The PDK used here is IHP SG13G2 with a modified .lib file: the timing, capacitance and power values were changed, while the .lef, .gds and wire RC files are unchanged. All results below are for the modified .lib, and differ from what the original PDK gives.

`config.mk`:
```
export PLATFORM = ihp-sg13g2
export DESIGN_NAME = rf_wb_arbiter
export DESIGN_NICKNAME = d
export VERILOG_FILES = /design/src/rtl/rf_wb_arbiter.sv
export SDC_FILE = /design/constraint.sdc
export NUM_CORES = 1
export LEC_CHECK = 0
export BUFFER_PORTS_ARGS = -buffer_cell sg13g2_buf_4
export CORE_MARGIN = 24
export CORE_UTILIZATION = 25
export CTS_BUF_LIST = sg13g2_buf_4
export DETAILED_ROUTE_END_ITERATION = 10
export GPL_ROUTABILITY_DRIVEN = 0
export GPL_TIMING_DRIVEN = 0
export LIB_FILES = /design/modified/sg13g2_stdcell_typ_1p20V_25C.lib
export PLACE_DENSITY = 0.57
export SLEW_MARGIN = 20
export SYNTH_ARGS = -nofsm -noshare
export SYNTH_HDL_FRONTEND = slang
export SYNTH_SLANG_ARGS = --single-unit
```
`constraint.sdc`:
```
create_clock -name clk -period 3.18 [get_ports clk]
set_input_delay 0.795 -clock clk [delete_from_list [all_inputs] [get_ports clk]]
set_output_delay 0.795 -clock clk [all_outputs]
set_load 0.02 [all_outputs]
```
`src/rtl/rf_wb_arbiter.sv`:
```
// Purpose: round-robin write-back arbiter for the single-port vector register file, plus the pending-write scoreboard.
// Latency: grant to registered write command is 1 cycle; the scoreboard and the conflict pulse are also registered (1 cycle).
// Backpressure: none from the register file. Exactly one valid requester is granted each cycle; the others hold until granted.
module rf_wb_arbiter #(
    parameter int DataWidth  = 32,
    parameter int IndexWidth = 5,
    parameter int NumReq     = 3
) (
    input  logic                            clk,
    input  logic                            rstn,
    input  logic [NumReq-1:0]               req_valid,
    output logic [NumReq-1:0]               req_ready,
    input  logic [NumReq*IndexWidth-1:0]    req_addr,
    input  logic [NumReq*4*DataWidth-1:0]   req_data,
    input  logic [NumReq*4-1:0]             req_mask,
    output logic                            wr_en,
    output logic [IndexWidth-1:0]           wr_addr,
    output logic [4*DataWidth-1:0]          wr_data,
    output logic [3:0]                      wr_mask,
    input  logic                            claim_valid,
    input  logic [IndexWidth-1:0]           claim_addr,
    output logic [(2**IndexWidth)-1:0]      busy,
    output logic                            claim_conflict
);

    localparam int PtrW   = (NumReq > 1) ? $clog2(NumReq) : 1;
    localparam int NumReg = 2 ** IndexWidth;
    localparam int EntryW = 4 * DataWidth;

    logic [PtrW-1:0]       rr_ptr_q, rr_ptr_d;
    logic                  wr_en_q, wr_en_d;
    logic [IndexWidth-1:0] wr_addr_q;
    logic [EntryW-1:0]     wr_data_q;
    logic [3:0]            wr_mask_q;
    logic [NumReg-1:0]     busy_q, busy_d;
    logic                  conflict_q, conflict_d;

    logic [NumReq-1:0]     grant;
    logic                  any_gnt;
    int                    win_idx;
    logic [IndexWidth-1:0] win_addr;
    logic [EntryW-1:0]     win_data;
    logic [3:0]            win_mask;
    logic [NumReg-1:0]     set_vec, clr_vec;
    logic                  claim_hit;

    // Round-robin pick: scan from rr_ptr upward (wrapping), first valid wins; nothing is granted while in reset.
    always_comb begin
        int idx;
        grant   = '0;
        any_gnt = 1'b0;
        win_idx = 0;
        idx     = 0;
        for (int k = 0; k < NumReq; k++) begin
            idx = (int'(rr_ptr_q) + k) % NumReq;
            if (rstn && !any_gnt && req_valid[idx]) begin
                any_gnt    = 1'b1;
                grant[idx] = 1'b1;
                win_idx    = idx;
            end
        end
    end

    assign req_ready = grant;
    assign win_addr  = req_addr[win_idx*IndexWidth +: IndexWidth];
    assign win_data  = req_data[win_idx*EntryW +: EntryW];
    assign win_mask  = req_mask[win_idx*4 +: 4];

    // Next pointer sits just past the winner; an idle cycle leaves it alone.
    always_comb begin
        rr_ptr_d = rr_ptr_q;
        if (any_gnt) begin
            rr_ptr_d = PtrW'((win_idx + 1) % NumReq);
        end
    end

    // Writes to r0 or with an empty lane mask are consumed but never reach the register file.
    assign wr_en_d = any_gnt && (win_addr != '0) && (win_mask != 4'b0000);

    // Scoreboard: clear on any granted write, then set on a claim so a fresh producer wins the tie; r0 never busy.
    always_comb begin
        set_vec = '0;
        clr_vec = '0;
        if (any_gnt) begin
            clr_vec[win_addr] = 1'b1;
        end
        if (claim_valid && (claim_addr != '0)) begin
            set_vec[claim_addr] = 1'b1;
        end
        busy_d    = (busy_q & ~clr_vec) | set_vec;
        busy_d[0] = 1'b0;
    end

    // A claim conflicts only if the register stays in flight, i.e. it is not retiring in this same cycle.
    assign claim_hit  = claim_valid && (claim_addr != '0) && busy_q[claim_addr];
    assign conflict_d = claim_hit && !(any_gnt && (win_addr == claim_addr));

    // Pointer, scoreboard and conflict pulse registers.
    always_ff @(posedge clk or negedge rstn) begin
        if (!rstn) begin
            rr_ptr_q   <= '0;
            busy_q     <= '0;
            conflict_q <= 1'b0;
        end else begin
            rr_ptr_q   <= rr_ptr_d;
            busy_q     <= busy_d;
            conflict_q <= conflict_d;
        end
    end

    // Registered write command: payload loads on every grant (dropped ones too), holds when idle.
    always_ff @(posedge clk or negedge rstn) begin
        if (!rstn) begin
            wr_en_q   <= 1'b0;
            wr_addr_q <= '0;
            wr_data_q <= '0;
            wr_mask_q <= '0;
        end else begin
            wr_en_q <= wr_en_d;
            if (any_gnt) begin
                wr_addr_q <= win_addr;
                wr_data_q <= win_data;
                wr_mask_q <= win_mask;
            end
        end
    end

    assign wr_en          = wr_en_q;
    assign wr_addr        = wr_addr_q;
    assign wr_data        = wr_data_q;
    assign wr_mask        = wr_mask_q;
    assign busy           = busy_q;
    assign claim_conflict = conflict_q;

endmodule
```
`ihp-sg13g2_excerpts/config.mk`:
```
# Some lines of ihp-sg13g2/config.mk
# A value set with ?= is a default, which the design's own settings replace.
export DONT_USE_CELLS += \
sg13g2_lgcp_1 \
sg13g2_sighold \
sg13g2_slgcp_1 \
sg13g2_dfrbp_2
export MIN_ROUTING_LAYER    ?= Metal2
export MAX_ROUTING_LAYER    ?= Metal5
```
`ihp-sg13g2_excerpts/tech.lef`:
```
# Some lines of ihp-sg13g2/lef/sg13g2_tech.lef
LAYER Metal2
  TYPE ROUTING ;
  DIRECTION VERTICAL ;
  PITCH 0.48 ;
  WIDTH 0.20 ;
END Metal2
LAYER Metal3
  TYPE ROUTING ;
  DIRECTION HORIZONTAL ;
  PITCH 0.42 ;
  WIDTH 0.20 ;
END Metal3
LAYER Metal4
  TYPE ROUTING ;
  DIRECTION VERTICAL ;
  PITCH 0.48 ;
  WIDTH 0.20 ;
END Metal4
LAYER Metal5
  TYPE ROUTING ;
  DIRECTION HORIZONTAL ;
  PITCH 0.42 ;
  WIDTH 0.20 ;
END Metal5
# Some lines of ihp-sg13g2/lef/sg13g2_stdcell.lef
SITE CoreSite
  CLASS CORE ;
  SIZE 0.48 BY 3.78 ;
END CoreSite
```
`ihp-sg13g2_excerpts/setRC.tcl`:
```
# Some lines of ihp-sg13g2/setRC.tcl
# kohm/um and pF/um, for estimates until the routed wires are extracted.
set_layer_rc -layer Metal2 -resistance 2.53519E-03 -capacitance 1.69121E-04
set_layer_rc -layer Metal3 -resistance 1.54329E-03 -capacitance 1.82832E-04
set_layer_rc -layer Metal4 -resistance 6.31424E-04 -capacitance 1.66454E-04
set_layer_rc -layer Metal5 -resistance 6.84051E-04 -capacitance 8.57431E-05
set_wire_rc -signal -resistance 2.07259E-03 -capacitance 1.73072E-04
set_wire_rc -clock -resistance 2.48603E-03 -capacitance 1.44812E-04
```
`ihp-sg13g2_excerpts/modified/cells.lib`:
```
/* modified .lib (not the original values) */
/* Excerpt of the modified library that the flow read. It holds, for a selection of cell families,
   the type with the most instances after synthesis of run 1. It also covers part of the worst setup
   path after layout of run 1. Delay tables are given for some arcs of that path, cut to the rows
   and columns near its slews and loads. Of an arc's conditions, only those that set its delay on
   the path are kept. The other tables are samples, cut to their first index points. Everything else
   is left out. */
/* /design/modified/sg13g2_stdcell_typ_1p20V_25C.lib (modified) */
library (sg13g2_stdcell_typ_1p20V_25C) {
  delay_model : table_lookup;
  capacitive_load_unit (1,pf);
  leakage_power_unit : "1pW";
  time_unit : "1ns";
  voltage_unit : "1V";
  nom_voltage : 1.2;
  power_lut_template (POWER_7x7ds1) {
    variable_1 : input_transition_time;
    variable_2 : total_output_net_capacitance;
  }
  lu_table_template (TIMING_DELAY_7x7ds1) {
    variable_1 : input_net_transition;
    variable_2 : total_output_net_capacitance;
  }
  power_lut_template (passive_POWER_7x1ds1) {
    variable_1 : input_transition_time;
  }
  cell (sg13g2_a221oi_1) {
    area : 14.5152;
    cell_leakage_power : 80.5066;
    pin (Y) {
      direction : "output";
      function : "!((A1*A2)+(B1*B2)+C1)";
      max_capacitance : 0.3;
      timing () {
        related_pin : "C1";
        timing_sense : negative_unate;
        timing_type : combinational;
        when : "(!A1 * !A2 * B1 * !B2)";
        cell_rise (TIMING_DELAY_7x7ds1) {
          index_1 ("0.0186, 0.0966");
          index_2 ("0.001, 0.0234");
          values ( \
            "0.0620521, 0.232443", \
            "0.0910181, 0.265384" \
          );
        }
      }
    }
    pin (A1) {
      direction : "input";
      capacitance : 0.00264023;
    }
    pin (A2) {
      direction : "input";
      capacitance : 0.0026722;
    }
    pin (B1) {
      direction : "input";
      capacitance : 0.00260283;
    }
    pin (B2) {
      direction : "input";
      capacitance : 0.00268833;
    }
    pin (C1) {
      direction : "input";
      capacitance : 0.00254175;
    }
  }
  cell (sg13g2_and2_1) {
    area : 9.072;
    cell_leakage_power : 82.566;
    pin (X) {
      direction : "output";
      function : "(A*B)";
      max_capacitance : 0.3;
      timing () {
        related_pin : "A";
        timing_sense : positive_unate;
        timing_type : combinational;
        cell_rise (TIMING_DELAY_7x7ds1) {
          index_1 ("0.0186, 0.0966, 0.174");
          index_2 ("0.001, 0.0234, 0.039");
          values ( \
            "0.0384525, 0.0783476, 0.103695", \
            "0.0571226, 0.0975821, 0.122886", \
            "0.0693744, 0.110313, 0.135748" \
          );
        }
      }
    }
    pin (A) {
      direction : "input";
      capacitance : 0.00190692;
    }
    pin (B) {
      direction : "input";
      capacitance : 0.00190209;
    }
  }
  cell (sg13g2_buf_1) {
    area : 7.2576;
    cell_leakage_power : 45.23;
    pin (X) {
      direction : "output";
      function : "A";
      max_capacitance : 0.3;
      timing () {
        related_pin : "A";
        timing_sense : positive_unate;
        timing_type : combinational;
        cell_rise (TIMING_DELAY_7x7ds1) {
          index_1 ("0.0186, 0.0966, 0.174, 0.3294");
          index_2 ("0.001, 0.0234, 0.039, 0.0648, 0.108, 0.18");
          values ( \
            "0.0332996, 0.0772611, 0.106457, 0.154649, 0.235149, 0.369316", \
            "0.0555928, 0.0999828, 0.129226, 0.177342, 0.257966, 0.392068", \
            "0.069538, 0.114422, 0.14361, 0.191807, 0.272323, 0.406628", \
            "0.0890484, 0.135812, 0.164945, 0.212924, 0.293345, 0.42752" \
          );
        }
      }
    }
    pin (A) {
      direction : "input";
      capacitance : 0.00212759;
    }
  }
  cell (sg13g2_buf_4) {
    area : 14.5152;
    pin (X) {
      direction : "output";
      function : "A";
      max_capacitance : 1.2;
      timing () {
        related_pin : "A";
        timing_sense : positive_unate;
        timing_type : combinational;
        cell_rise (TIMING_DELAY_7x7ds1) {
          index_1 ("0.0186, 0.0966, 0.174, 0.3294");
          index_2 ("0.001, 0.0936, 0.156");
          values ( \
            "0.047478, 0.0981362, 0.127631", \
            "0.0754165, 0.126867, 0.156208", \
            "0.0951862, 0.148294, 0.177522", \
            "0.124631, 0.181333, 0.209822" \
          );
        }
      }
    }
    pin (A) {
      direction : "input";
      capacitance : 0.00348002;
    }
  }
  cell (sg13g2_dfrbpq_1) {
    area : 48.9888;
    cell_leakage_power : 316.52;
    pin (Q) {
      direction : "output";
      function : "IQ";
      max_capacitance : 0.3;
      timing () {
        related_pin : "CLK";
        timing_sense : non_unate;
        timing_type : rising_edge;
        cell_rise (TIMING_DELAY_7x7ds1) {
          index_1 ("0.0186, 0.0966, 0.174");
          index_2 ("0.001, 0.0234");
          values ( \
            "0.110982, 0.157305", \
            "0.137657, 0.184388", \
            "0.155882, 0.202527" \
          );
        }
      }
    }
    pin (CLK) {
      direction : "input";
      capacitance : 0.00221574;
      internal_power () {
        rise_power (passive_POWER_7x1ds1) {
          index_1 ("0.0186, 0.0966, 0.174");
          values ( \
            "0.0115991, 0.0111935, 0.0112212" \
          );
        }
      }
    }
    pin (D) {
      direction : "input";
      capacitance : 0.0011357;
    }
    pin (RESET_B) {
      direction : "input";
      capacitance : 0.00406933;
    }
    ff (IQ,IQN) {
      clear : "RESET_B'";
      clocked_on : "CLK";
      next_state : "D";
    }
  }
  cell (sg13g2_inv_1) {
    area : 5.4432;
    cell_leakage_power : 34.6518;
    pin (Y) {
      direction : "output";
      function : "!(A)";
      max_capacitance : 0.3;
      timing () {
        related_pin : "A";
        timing_sense : negative_unate;
        timing_type : combinational;
        cell_rise (TIMING_DELAY_7x7ds1) {
          index_1 ("0.0186, 0.0966");
          index_2 ("0.001, 0.0234, 0.039");
          values ( \
            "0.0119275, 0.0492402, 0.0743195", \
            "0.0231034, 0.0738798, 0.0999584" \
          );
        }
      }
    }
    pin (A) {
      direction : "input";
      capacitance : 0.00197854;
    }
  }
  cell (sg13g2_mux2_1) {
    area : 18.144;
    cell_leakage_power : 98.5356;
    pin (X) {
      direction : "output";
      function : "(!S*A0)+(S*A1)";
      max_capacitance : 0.3;
      timing () {
        related_pin : "A0";
        timing_sense : positive_unate;
        timing_type : combinational;
        cell_rise (TIMING_DELAY_7x7ds1) {
          index_1 ("0.0186, 0.0966, 0.174");
          index_2 ("0.001, 0.0234");
          values ( \
            "0.0567666, 0.107509", \
            "0.0822841, 0.133266", \
            "0.0996486, 0.151272" \
          );
        }
      }
      internal_power () {
        related_pin : "S";
        rise_power (POWER_7x7ds1) {
          index_1 ("0.0186, 0.0966");
          index_2 ("0.001, 0.0234");
          values ( \
            "0.010166, 0.0105923", \
            "0.0100637, 0.0104683" \
          );
        }
      }
    }
    pin (A0) {
      direction : "input";
      capacitance : 0.00205761;
    }
    pin (A1) {
      direction : "input";
      capacitance : 0.00213461;
    }
    pin (S) {
      direction : "input";
      capacitance : 0.00373723;
    }
  }
  cell (sg13g2_nand2_1) {
    area : 7.2576;
    pin (Y) {
      direction : "output";
      function : "!(A*B)";
      max_capacitance : 0.3;
      timing () {
        related_pin : "B";
        timing_sense : negative_unate;
        timing_type : combinational;
        cell_fall (TIMING_DELAY_7x7ds1) {
          index_1 ("0.0186, 0.0966, 0.174, 0.3294");
          index_2 ("0.001, 0.0234");
          values ( \
            "0.0259451, 0.0948495", \
            "0.0441739, 0.122144", \
            "0.0547387, 0.145306", \
            "0.0683265, 0.183214" \
          );
        }
      }
    }
    pin (A) {
      direction : "input";
      capacitance : 0.00282821;
    }
    pin (B) {
      direction : "input";
      capacitance : 0.00291856;
    }
  }
  cell (sg13g2_nand3_1) {
    area : 9.072;
    cell_leakage_power : 64.5168;
    pin (Y) {
      direction : "output";
      function : "!(A*B*C)";
      max_capacitance : 0.3;
    }
    pin (A) {
      direction : "input";
      capacitance : 0.00282217;
    }
    pin (B) {
      direction : "input";
      capacitance : 0.0029493;
    }
    pin (C) {
      direction : "input";
      capacitance : 0.00291959;
    }
  }
  cell (sg13g2_nor2b_1) {
    area : 9.072;
    cell_leakage_power : 85.9703;
    pin (Y) {
      direction : "output";
      function : "!(A+!B_N)";
      max_capacitance : 0.3;
      timing () {
        related_pin : "A";
        timing_sense : negative_unate;
        timing_type : combinational;
        cell_rise (TIMING_DELAY_7x7ds1) {
          index_1 ("0.0186, 0.0966, 0.174");
          index_2 ("0.001, 0.0234, 0.039");
          values ( \
            "0.0190739, 0.0907675, 0.139458", \
            "0.0314572, 0.109814, 0.158567", \
            "0.0381328, 0.127873, 0.177395" \
          );
        }
      }
    }
    pin (A) {
      direction : "input";
      capacitance : 0.00219261;
    }
    pin (B_N) {
      direction : "input";
      capacitance : 0.00169945;
    }
  }
  cell (sg13g2_o21ai_1) {
    area : 9.072;
    cell_leakage_power : 75.984;
    pin (Y) {
      direction : "output";
      function : "!((A1+A2)*B1)";
      max_capacitance : 0.3;
      timing () {
        related_pin : "A1";
        timing_sense : negative_unate;
        timing_type : combinational;
        cell_rise (TIMING_DELAY_7x7ds1) {
          index_1 ("0.0186, 0.0966, 0.174");
          index_2 ("0.001, 0.0234, 0.039");
          values ( \
            "0.035426, 0.118522, 0.175422", \
            "0.0505346, 0.135697, 0.192746", \
            "0.0603585, 0.150395, 0.207653" \
          );
        }
      }
      internal_power () {
        related_pin : "B1";
        rise_power (POWER_7x7ds1) {
          index_1 ("0.0186, 0.0966, 0.174");
          index_2 ("0.001, 0.0234, 0.039");
          values ( \
            "0.00157079, 0.00204713, 0.00204006", \
            "0.00142854, 0.00182821, 0.00186435", \
            "0.00156606, 0.00169404, 0.00182051" \
          );
        }
      }
    }
    pin (A1) {
      direction : "input";
      capacitance : 0.00286582;
    }
    pin (A2) {
      direction : "input";
      capacitance : 0.00283951;
    }
    pin (B1) {
      direction : "input";
      capacitance : 0.00272819;
    }
  }
  cell (sg13g2_or4_1) {
    area : 14.5152;
    cell_leakage_power : 73.2243;
    pin (X) {
      direction : "output";
      function : "(A+B+C+D)";
      max_capacitance : 0.3;
      timing () {
        related_pin : "A";
        timing_sense : positive_unate;
        timing_type : combinational;
        cell_rise (TIMING_DELAY_7x7ds1) {
          index_1 ("0.0186, 0.0966, 0.174");
          index_2 ("0.001, 0.0234, 0.039");
          values ( \
            "0.0682255, 0.138563, 0.18319", \
            "0.111736, 0.181919, 0.226561", \
            "0.141803, 0.213233, 0.257713" \
          );
        }
      }
    }
    pin (A) {
      direction : "input";
      capacitance : 0.00194089;
    }
    pin (B) {
      direction : "input";
      capacitance : 0.00187286;
    }
    pin (C) {
      direction : "input";
      capacitance : 0.00184829;
    }
    pin (D) {
      direction : "input";
      capacitance : 0.00178672;
    }
  }
  cell (sg13g2_tielo) {
    area : 7.2576;
    cell_leakage_power : 20.2468;
    pin (L_LO) {
      direction : "output";
      function : "0";
    }
  }
  cell (sg13g2_xnor2_1) {
    area : 14.5152;
    cell_leakage_power : 70.1161;
    pin (Y) {
      direction : "output";
      function : "!(A^B)";
      max_capacitance : 0.3;
      timing () {
        related_pin : "A";
        timing_sense : non_unate;
        timing_type : combinational;
        cell_rise (TIMING_DELAY_7x7ds1) {
          index_1 ("0.0186, 0.0966");
          index_2 ("0.001, 0.0234, 0.039");
          values ( \
            "0.041341, 0.141675, 0.210024", \
            "0.0622727, 0.166123, 0.234748" \
          );
        }
      }
    }
    pin (A) {
      direction : "input";
      capacitance : 0.00562179;
    }
    pin (B) {
      direction : "input";
      capacitance : 0.00508831;
    }
  }
}
```
Results with the modified .lib:
======== Cells and area after synthesis of run 1, for the excerpt's cell types ========
instances and area
  cell type                      number  total area (µm²)
  mux2_1                         414     7511.6
  dfrbpq_1                       172     8426.1
  o21ai_1                        71      644.1
  buf_1                          46      333.8
  nand3_1                        15      136.1
  inv_1                          14      76.2
  nor2b_1                        11      99.8
  nand2_1                        11      79.8
  buf_4                          5       72.6
  xnor2_1                        5       72.6
  a221oi_1                       3       43.5
  or4_1                          1       14.5
  and2_1                         1       9.1
  tielo                          1       7.3
  types not in the excerpt (15)  56      783.8
  total                          826     18310.9

======== Cell delays on the worst setup path of the routed design of run 1 ========
Loads are pin plus wire capacitance. Wire resistance can move a delay away from a plain table lookup.
start of the path
  kind .................................... input -> output
  input arrival ........................... 0.7950 ns
arc by arc
  cell type  timing arc  edges         input wire delay (ns)  input slew (ns)  load capacitance (pF)  arc delay (ns)
  buf_4      A -> X      rise -> rise  0.0001                 0.0001           0.0052                 0.0431
  buf_1      A -> X      rise -> rise  0.0001                 0.0149           0.0716                 0.1644
  buf_1      A -> X      rise -> rise  0.0039                 0.1973           0.0243                 0.1192
  buf_1      A -> X      rise -> rise  0.0003                 0.0712           0.0390                 0.1214
  nand2_1    B -> Y      rise -> fall  0.0009                 0.1099           0.0030                 0.0531
  a221oi_1   C1 -> Y     fall -> rise  0.0000                 0.0290           0.0062                 0.1052
  buf_4      A -> X      rise -> rise  0.0001                 0.1451           0.0251                 0.1013
  buf_1      A -> X      rise -> rise  0.0003                 0.0305           0.0640                 0.1550
  buf_4      A -> X      rise -> rise  0.0002                 0.1774           0.0344                 0.1148
  buf_1      A -> X      rise -> rise  0.0007                 0.0369           0.0561                 0.1429
  buf_2      A -> X      rise -> rise  0.0019                 0.1561           0.0178                 0.0928
  buf_4      A -> X      rise -> rise  0.0004                 0.0339           0.0265                 0.0668
end of the path
  data arrival time ....................... 2.0842 ns
  required time ........................... 2.3850 ns
  slack ................................... 0.3008 ns

Results with the modified .lib:
==> reports/qor.yml, run 1 <==
drv_fanout: 1
cp_cell_sequence: "buf_4, buf_1, buf_1, buf_1, nand2_1, a221oi_1, buf_4, buf_1, buf_4, buf_1, buf_2, buf_4"
setup_tns_ps: 0
p_clk_frac: 0.165
slowest_delay_ps: 160
start_kind: "primary input"
wire_per_inst_microns: 45.8
metal3WireLength_mm: 34.2
grt_pass1_wl_mm: 97.0
drtAntennaViolNets: 0
synthTopCellsByArea: "dfrbpq_1 46%, mux2_1 41%, o21ai_1 3.5%"
p_per_area_mw_per_mm2: 248
r2r_slack_ps: 1520
r2r_cells: 11
crit_slowest_cell: "buf_1"
drt_iter0_drc: 340
layout.nets: 1971
synthCells: 826
hpwl_mm: 61.9
fin_skew_ps: 7.96
synth-seq-cells: 172
grt_setup_unrepaired: "false"
finalWirelength_mm: 71.5
p_sw_mw: 1.54
crit_top_cell: "buf_1"
cts_inserted_buffers: 49
drv_slew: 0
syn2layout_area_growth_pct: 54.2
fp.dieW_microns: 319
setup_violations: 0
p_leak_nw: 1080
layout-drive-gt1-share: 0.426
fp.dieArea_sq_mm: 0.102
synth_nets: 1248
path_max_fanout: 8
peakVddDrop_v: 0.00362
worstHoldEndpoint: "busy[29]"
fill_cells: 4357
hp-class: "reg2reg"
preCtsSetupSlack_ps: 187
yosysWarnings: 1
yosysMostFrequentCell: "mux2_1"
initial_core_util: 0.256
finalWorstSetupSlack_ps: 301
worst_slew_pin_slew_ps: 263
outcome: "finished, violations left"
period_minus_slack_ps: 2880
syn_area_sq_mm: 0.0183
yosysTopAreaCell: "dfrbpq_1"
die_h_microns: 319
crit_type: "in2out"
rr_startpoint: "rr_ptr_q[1]"
synth.top_cells.by_count: "414 x mux2_1, 172 x dfrbpq_1, 71 x o21ai_1, 46 x buf_1, 18 x buf_2"
drc: 0
seqPwrFrac: 0.542
cts-root-buf: "buf_4"
coreArea_sq_mm: 0.0715
tap_cells: 0
synth_flop_cell: "dfrbpq_1"
worstHoldStart: "busy[29]"
clk_latency_ps: 260
cts_resized: 0
slew_headroom: 0.895
p_sw_frac: 0.220
post-cts-setup-buffer-count: 0
grt_pass1_vias: 10400
grt_max_degree: 17
total_power_mw: 6.99
cts_tree: "done"
firstDrtPassIters: 6
rr_endpoint: "wr_data[64]"
final-seq-area_sq_mm: 0.00843
cts_num_sinks: 172
dr_wl_metal4_mm: 1.06
max_freq_mhz: 347
clk_pin_slew_ps: 30
cts_max_path_buffers: 3
holdPathStages: 2
maxCapViolations: 0
synth_cell_type_count: 29
wl_metal2_mm: 36.2
timing.final.crit_share: 0.905
p_comb_frac: 0.293
routed_via_density: 5.94
finalHoldViolations: 0
ctsHtreeMaxLevel: 5
grt_overflow_total: 0
ctsHoldBuffers: 0
vias: 9257
ios: 596
yosys.area.top_type_share: 0.460
arrival_ps: 2080
portBuffers: 589
violations: "max-fanout violations"
num_antenna_cells: 0
grt_antenna_before_repair: 0
end_kind: "output port"
syn_area_per_cell_sq_um: 22.2
ys_seq_area_frac: 0.460
track_usage: 0.0896
rows: 70
multiInputGateArea_sq_mm: 0.00918
p_int_mw: 5.45
cp.required_ps: 2380
cells in the final DEF (no fill, tap or decap), types with 7 or more instances in the layout:
cell,n
nand2_1,11
buf_1,129
inv_1,26
mux2_1,414
nand3_1,15
dfrbpq_1,172
mux4_1,7
nor2b_1,11
o21ai_1,71
buf_2,18
buf_4,643
kinds of logic after synthesis:
| kind of cell | share of synthesized area |
|---|---|
| xor+xnor | 0.00476 |
| flops | 0.460 |
| compound gates | 0.0412 |
| simple gates | 0.0297 |
| other cells | 0.000396 |
| mux | 0.426 |
| buf+inv | 0.0379 |
per-layer routing:
metal,track usage,share of wire
Metal3,0.157,0.48
Metal5,0,0.000056
Metal4,0.000374,0.015
Metal2,0.205,0.51
registers in the layout, summed over array words and instances, names as in the netlist:
name / flops
busy: 31
wr_data: 128
wr_addr: 5
rr_ptr_q: 2
wr_en: 1
claim_conflict: 1
wr_mask: 4
layout make-up:
cell class | instances | share of cell area
clock buffer | 49 | 0.0252
multi-input combinational | 568 | 0.325
buffer | 71 | 0.0218
sequential | 172 | 0.298
clock inverter | 12 | 0.00231
inverter | 14 | 0.00270
timing repair buffer | 672 | 0.324
tie | 1 | 0.000257
power by group through the flow:
stage / Sequential, mW / Combinational [mW] / Clock, mW
6_report: 3.79 / 2.05 / 1.15
3_5_place_dp: 3.81 / 2.07 / 0
4_1_cts: 3.79 / 2.07 / 1.17
5_1_grt: 3.83 / 2.18 / 1.27
3_3_place_gp: 3.81 / 2.03 / 0
2_1_floorplan: 4.01 / 0.683 / 0
worst max-delay path by stage:
| stage | startpoint | endpoint | slack [ps] | depth (start not counted) |
|---|---|---|---|---|
| after floorplan | req_valid[2] | req_ready[1] | 1100 | 5 |
| after global placement | rstn | req_ready[2] | 220 | 8 |
| after detailed placement | rstn | req_ready[1] | 190 | 12 |
| after CTS | rstn | req_ready[1] | 180 | 12 |
| after global routing | rstn | req_ready[1] | 100 | 12 |
| final | rstn | req_ready[1] | 300 | 12 |
critical path, delay by kind of cell:
family / cells / cell delay [ps]
AND/OR/NAND/NOR: 1 / 50
AO/OA/AOI/OAI: 1 / 110
buffers and inverters: 10 / 1110
metrics by stage:
| step | utilization | std cells | hold WS [ps] | cell area (sq um) |
|---|---|---|---|---|
| finish | 0.395 | 1559 | 193 | 28200 |
| global route | 0.395 | 1559 | 196 | 28200 |
| CTS | 0.395 | 1559 | 193 | 28200 |
| detailed placement | 0.384 | 1498 | 186 | 27500 |
| global placement | 0.376 | 1415 | 183 | 26900 |
| floorplan | - | 826 | 210 | 18300 |
Note: power is estimated with default switching activity, not from simulation.
==> inputs of run 2 (changes only) <==
--- a/config.mk
+++ b/config.mk
@@ -6,7 +6,6 @@
 export NUM_CORES = 1
 export LEC_CHECK = 0
 export BUFFER_PORTS_ARGS = -buffer_cell sg13g2_buf_4
-export CORE_MARGIN = 24
 export CORE_UTILIZATION = 25
 export CTS_BUF_LIST = sg13g2_buf_4
 export DETAILED_ROUTE_END_ITERATION = 10
Results with the modified .lib:
==> run 2 against run 1 <==
Compared with the run above:
- the run still ends with max-fanout violations unresolved
- non-clock buffer count is 1 lower
- final cell count barely moved
- combinational power hardly changed
- maximum frequency increased by 0.96%
- critical path type unchanged
==> reports/qor.yml, run 2 (synthesis results as in run 1) <==
track_usage: 0.0897
slowest_delay_ps: 160
end_kind: "output port"
setup_violations: 0
drc: 0
rr_endpoint: "wr_data[78]"
hp-class: "reg2reg"
start_kind: "primary input"
firstDrtPassIters: 4
wire_per_inst_microns: 42.6
total_power_mw: 6.97
final_cell_mix: "643 x buf_4, 414 x mux2_1, 172 x dfrbpq_1, 128 x buf_1, 71 x o21ai_1"
peakVddDrop_v: 0.00424
grt_pass1_wl_mm: 90.9
post-cts-setup-buffer-count: 0
layout-drive-gt1-share: 0.426
grt_antenna_before_repair: 0
path_max_fanout: 8
cts-root-buf: "buf_4"
vias: 9062
layout.nets: 1970
maxCapViolations: 0
cts_num_sinks: 172
largest_reg_flops: 128
p_leak_nw: 1100
wl_metal2_mm: 34.7
drtAntennaViolNets: 0
coreArea_sq_mm: 0.0725
grt_max_degree: 17
clk_pin_slew_ps: 20
grt_setup_unrepaired: "false"
period_minus_slack_ps: 2850
clk_latency_ps: 260
initial_core_util: 0.252
outcome: "finished, violations left"
dpl-instance-area_sq_mm: 0.0275
timing.final.crit_share: 0.897
design_area_sq_mm: 0.0282
r2r_slack_ps: 1570
max_freq_mhz: 351
cts_tree: "done"
fp.dieW_microns: 306
worstHoldStart: "wr_addr[2]"
syn2layout_area_growth_pct: 54.2
finalHoldViolations: 0
cp_cell_sequence: "buf_4, buf_1, buf_1, buf_1, nand2_1, a221oi_1, buf_4, buf_1, buf_4, buf_1, buf_2, buf_4"
crit_slowest_cell: "buf_1"
layout_commonest_cell: "buf_4"
crit_start: "rstn"
slew_headroom: 0.900
top_usage_layer: "Metal2"
endpoint: "req_ready[1]"
grt_overflow_total: 0
ctsHoldBuffers: 0
cts_inserted_buffers: 49
crit_top_cell: "buf_1"
die_h_microns: 306
dr_wl_metal4_microns: 642
rr_startpoint: "rr_ptr_q[1]"
rows: 71
use_metal2: 0.210
ctsHtreeMaxLevel: 5
portBuffers: 589
final_cells: 1558
worst_slew_pin_slew_ps: 250
drt_iter0_drc: 356
drv_fanout: 1
setup_tns_ps: 0
violations: "max-fanout violations"
p_per_area_mw_per_mm2: 247
cts_max_path_buffers: 3
fp.dieArea_sq_mm: 0.0934
grt_pass1_vias: 10200
finalWirelength_mm: 66.3
drv_slew: 0
metal3WireLength_mm: 31.0
hpwl_mm: 57.1
ios: 596
r2r_cells: 11
use_metal3: 0.154
dp.cells: 1497
cp.required_ps: 2380
cts_resized: 0
num_antenna_cells: 0
holdWs_ps: 191
use_metal4: 0.000137
tap_cells: 0
routed_via_density: 5.82
crit_type: "in2out"
fin_skew_ps: 7.81
arrival_ps: 2060
[run 2: cell types whose count changed in the layout (fill, tap and decap cells not counted), sizes merged]
cell / previous run / this run
buf: 792 / 791
[run 2: metrics by stage]
step	util	setup slack [ps]
2_1_floorplan	-	1100
3_3_place_gp	0.370	257
3_5_place_dp	0.379	261
4_1_cts	0.389	258
5_1_grt	0.389	155
6_report	0.389	328
[run 2: area by class of cell]
class | count | area [sq um]
fillers | 4460 | 44300
clock inverters | 12 | 65.3
tie cells | 1 | 7.26
repair buffers | 671 | 9140
flip-flops and latches | 172 | 8430
inverters | 14 | 76.2
clock buffers | 49 | 711
multi-input cells | 568 | 9180
plain buffers | 71 | 617
[run 2: where the power goes]
group / internal, mW / switching, mW / total [mW]
Sequential: 3.62 / 0.178 / 3.80
Combinational: 1.23 / 0.802 / 2.03
Clock: 0.603 / 0.536 / 1.14
Total: 5.45 / 1.52 / 6.97
[run 2: worst min-delay path by stage]
stage	end	slack, ps	depth (start not counted)
global placement	wr_addr[4]	180	2
detailed placement	busy[8]	180	2
global route	busy[12]	200	2
finish	wr_addr[2]	190	2
CTS	busy[8]	190	2
floorplan	busy[13]	210	2
[run 2: worst max-delay path, delay by kind of cell]
kind                   cells  cell delay (ps)
buffers and inverters     10             1060
AO/OA/AOI/OAI              1              120
AND/OR/NAND/NOR            1               70
[run 2: metal layers]
metal,vias to the layer above,part of all wire
Metal3,109,0.47
Metal5,-,0
Metal2,4334,0.52
Metal1,4619,-
Metal4,0,0.0097
==> inputs of run 3 (changes only) <==
--- a/config.mk
+++ b/config.mk
@@ -12,7 +12,7 @@
 export GPL_ROUTABILITY_DRIVEN = 0
 export GPL_TIMING_DRIVEN = 0
 export LIB_FILES = /design/modified/sg13g2_stdcell_typ_1p20V_25C.lib
-export PLACE_DENSITY = 0.57
+export PLACE_DENSITY = 0.59
 export SLEW_MARGIN = 20
 export SYNTH_ARGS = -nofsm -noshare
 export SYNTH_HDL_FRONTEND = slang
==> constraint.sdc (replaced) <==
create_clock -name clk -period 2.55 [get_ports clk]
set_input_delay 0.3825 -clock clk [delete_from_list [all_inputs] [get_ports clk]]
set_output_delay 0.3825 -clock clk [all_outputs]
set_load 0.02 [all_outputs]
Results with the modified .lib:
==> run 3 against run 2 <==
Compared with the run above:
- first-iteration DRC count fell by 7.0%
- final cell count barely moved
- the flow still finishes with violations (max-fanout violations)
- sequential share of layout area is essentially flat
- total power rose by 24%
==> reports/qor.yml, run 3 (synthesis results as in run 1) <==
outcome: "finished, violations left"
violations: "max-fanout violations"
clk_pin_slew_ps: 30
path_max_fanout: 8
vias: 8962
crit_family: "buffers and inverters"
layout_commonest_cell: "buf_4"
cts_inserted_buffers: 49
cp.required_ps: 2170
dp.cells: 1496
portBuffers: 589
hpwl_mm: 56.3
tap_cells: 0
final_cells: 1557
cts_resized: 0
post-cts-setup-buffer-count: 0
initial_core_util: 0.252
num_antenna_cells: 0
hp-class: "reg2reg"
drv_slew: 0
grt_overflow_total: 0
cp_cell_sequence: "buf_4, buf_1, buf_1, buf_1, buf_1, nand2_1, a221oi_1, buf_4, buf_1, buf_4, buf_1, buf_2, buf_4"
arrival_ps: 1790
worstHoldStart: "busy[10]"
layout-drive-gt1-share: 0.426
p_per_area_mw_per_mm2: 307
slew_headroom: 0.912
period_minus_slack_ps: 2180
layout.nets: 1969
cts_tree: "done"
grt_pass1_wl_mm: 89.7
p_leak_nw: 1100
grt_antenna_before_repair: 0
end_kind: "output port"
grt_pass1_vias: 10100
start_kind: "primary input"
ctsHoldBuffers: 0
wire_per_inst_microns: 41.8
drc: 0
crit_top_cell: "buf_1"
final_cell_mix: "643 x buf_4, 414 x mux2_1, 172 x dfrbpq_1, 127 x buf_1, 71 x o21ai_1"
clk_latency_ps: 260
cts_max_path_buffers: 3
cts_num_sinks: 172
max_freq_mhz: 459
routed_via_density: 5.76
worst-path-buf-inv: 11
final-seq-area_sq_mm: 0.00843
slowest_delay_ps: 160
largest_reg_flops: 128
firstDrtPassIters: 4
multiInputGateArea_sq_mm: 0.00918
drv_fanout: 1
preCtsSetupSlack_ps: 58.2
final_core_util: 0.389
timing.final.crit_share: 0.853
finalWirelength_mm: 65.1
top_usage_layer: "Metal2"
finalWorstSetupSlack_ps: 374
crit_type: "in2out"
crit_slowest_cell: "buf_1"
setup_violations: 0
rows: 71
grt_max_degree: 17
syn2layout_area_growth_pct: 54.1
setup_tns_ps: 0
use_metal2: 0.212
die_h_microns: 306
use_metal4: 0.000137
maxCapViolations: 0
ios: 596
ctsHtreeMaxLevel: 5
drtAntennaViolNets: 0
fill_cells: 4459
use_metal3: 0.148
fp.dieW_microns: 306
finalHoldViolations: 0
fin_skew_ps: 9.55
worst_slew_pin_slew_ps: 222
peakVddDrop_v: 0.00383
crit_start: "rstn"
coreArea_sq_mm: 0.0725
track_usage: 0.0884
rr_startpoint: "rr_ptr_q[1]"
grt_setup_unrepaired: "false"
cts-root-buf: "buf_4"
drt_iter0_drc: 331
fp.dieArea_sq_mm: 0.0934
total_power_mw: 8.67
-- run 3: changes by cell type in the layout (fill, tap and decap cells not counted), sizes merged --
cell	before	now
buf	791	790
-- run 3: metrics by stage --
step,instance area [sq um],hold slack (ps)
finish,28200,192
global route,28200,196
CTS,28200,193
detailed placement,27400,187
global placement,26900,186
floorplan,18300,210
-- run 3: path summary, 6_finish.rpt --
| check | endpoint | slack, ps | cells past startpoint |
|---|---|---|---|
| worst min-delay path | busy[10] | 190 | 2 |
| worst max register to register | wr_data[1] | 950 | 11 |
| worst min register to register | busy[10] | 190 | 2 |
| max in group asynchronous | wr_data[88] | 1540 | 6 |
| min in group asynchronous | wr_data[34] | 540 | 3 |
| worst max-delay path | req_ready[1] | 370 | 13 |
-- run 3: power breakdown --
group | switching [mW] | total, mW | internal, mW
clock | 0.659 | 1.41 | 0.753
sequential | 0.215 | 4.73 | 4.51
combinational | 0.996 | 2.53 | 1.53
-- run 3: layout make-up --
type / count / share of cell area
plain buffers: 71 / 0.0219
clock buffers: 49 / 0.0252
clock inverters: 12 / 0.00231
inverters: 14 / 0.00270
multi-input cells: 568 / 0.325
flip-flops and latches: 172 / 0.299
tie cells: 1 / 0.000257
repair buffers: 670 / 0.324
-- run 3: routing by layer --
| metal | routed length (microns) | up-vias |
|---|---|---|
| Metal5 | 0 | - |
| Metal3 | 29700 | 95 |
| Metal1 | - | 4609 |
| Metal2 | 34500 | 4258 |
| Metal4 | 872 | 0 |
-- run 3: worst register-to-register path: stages, from the launching register on --
cell and delay [ps]:
dfrbpq_1 150, a21o_1 120, a221oi_1 150, buf_4 90, buf_1 140, buf_8 80
buf_1 170, buf_2 110, buf_1 140, mux2_1 180, mux2_1 100, mux2_1 80
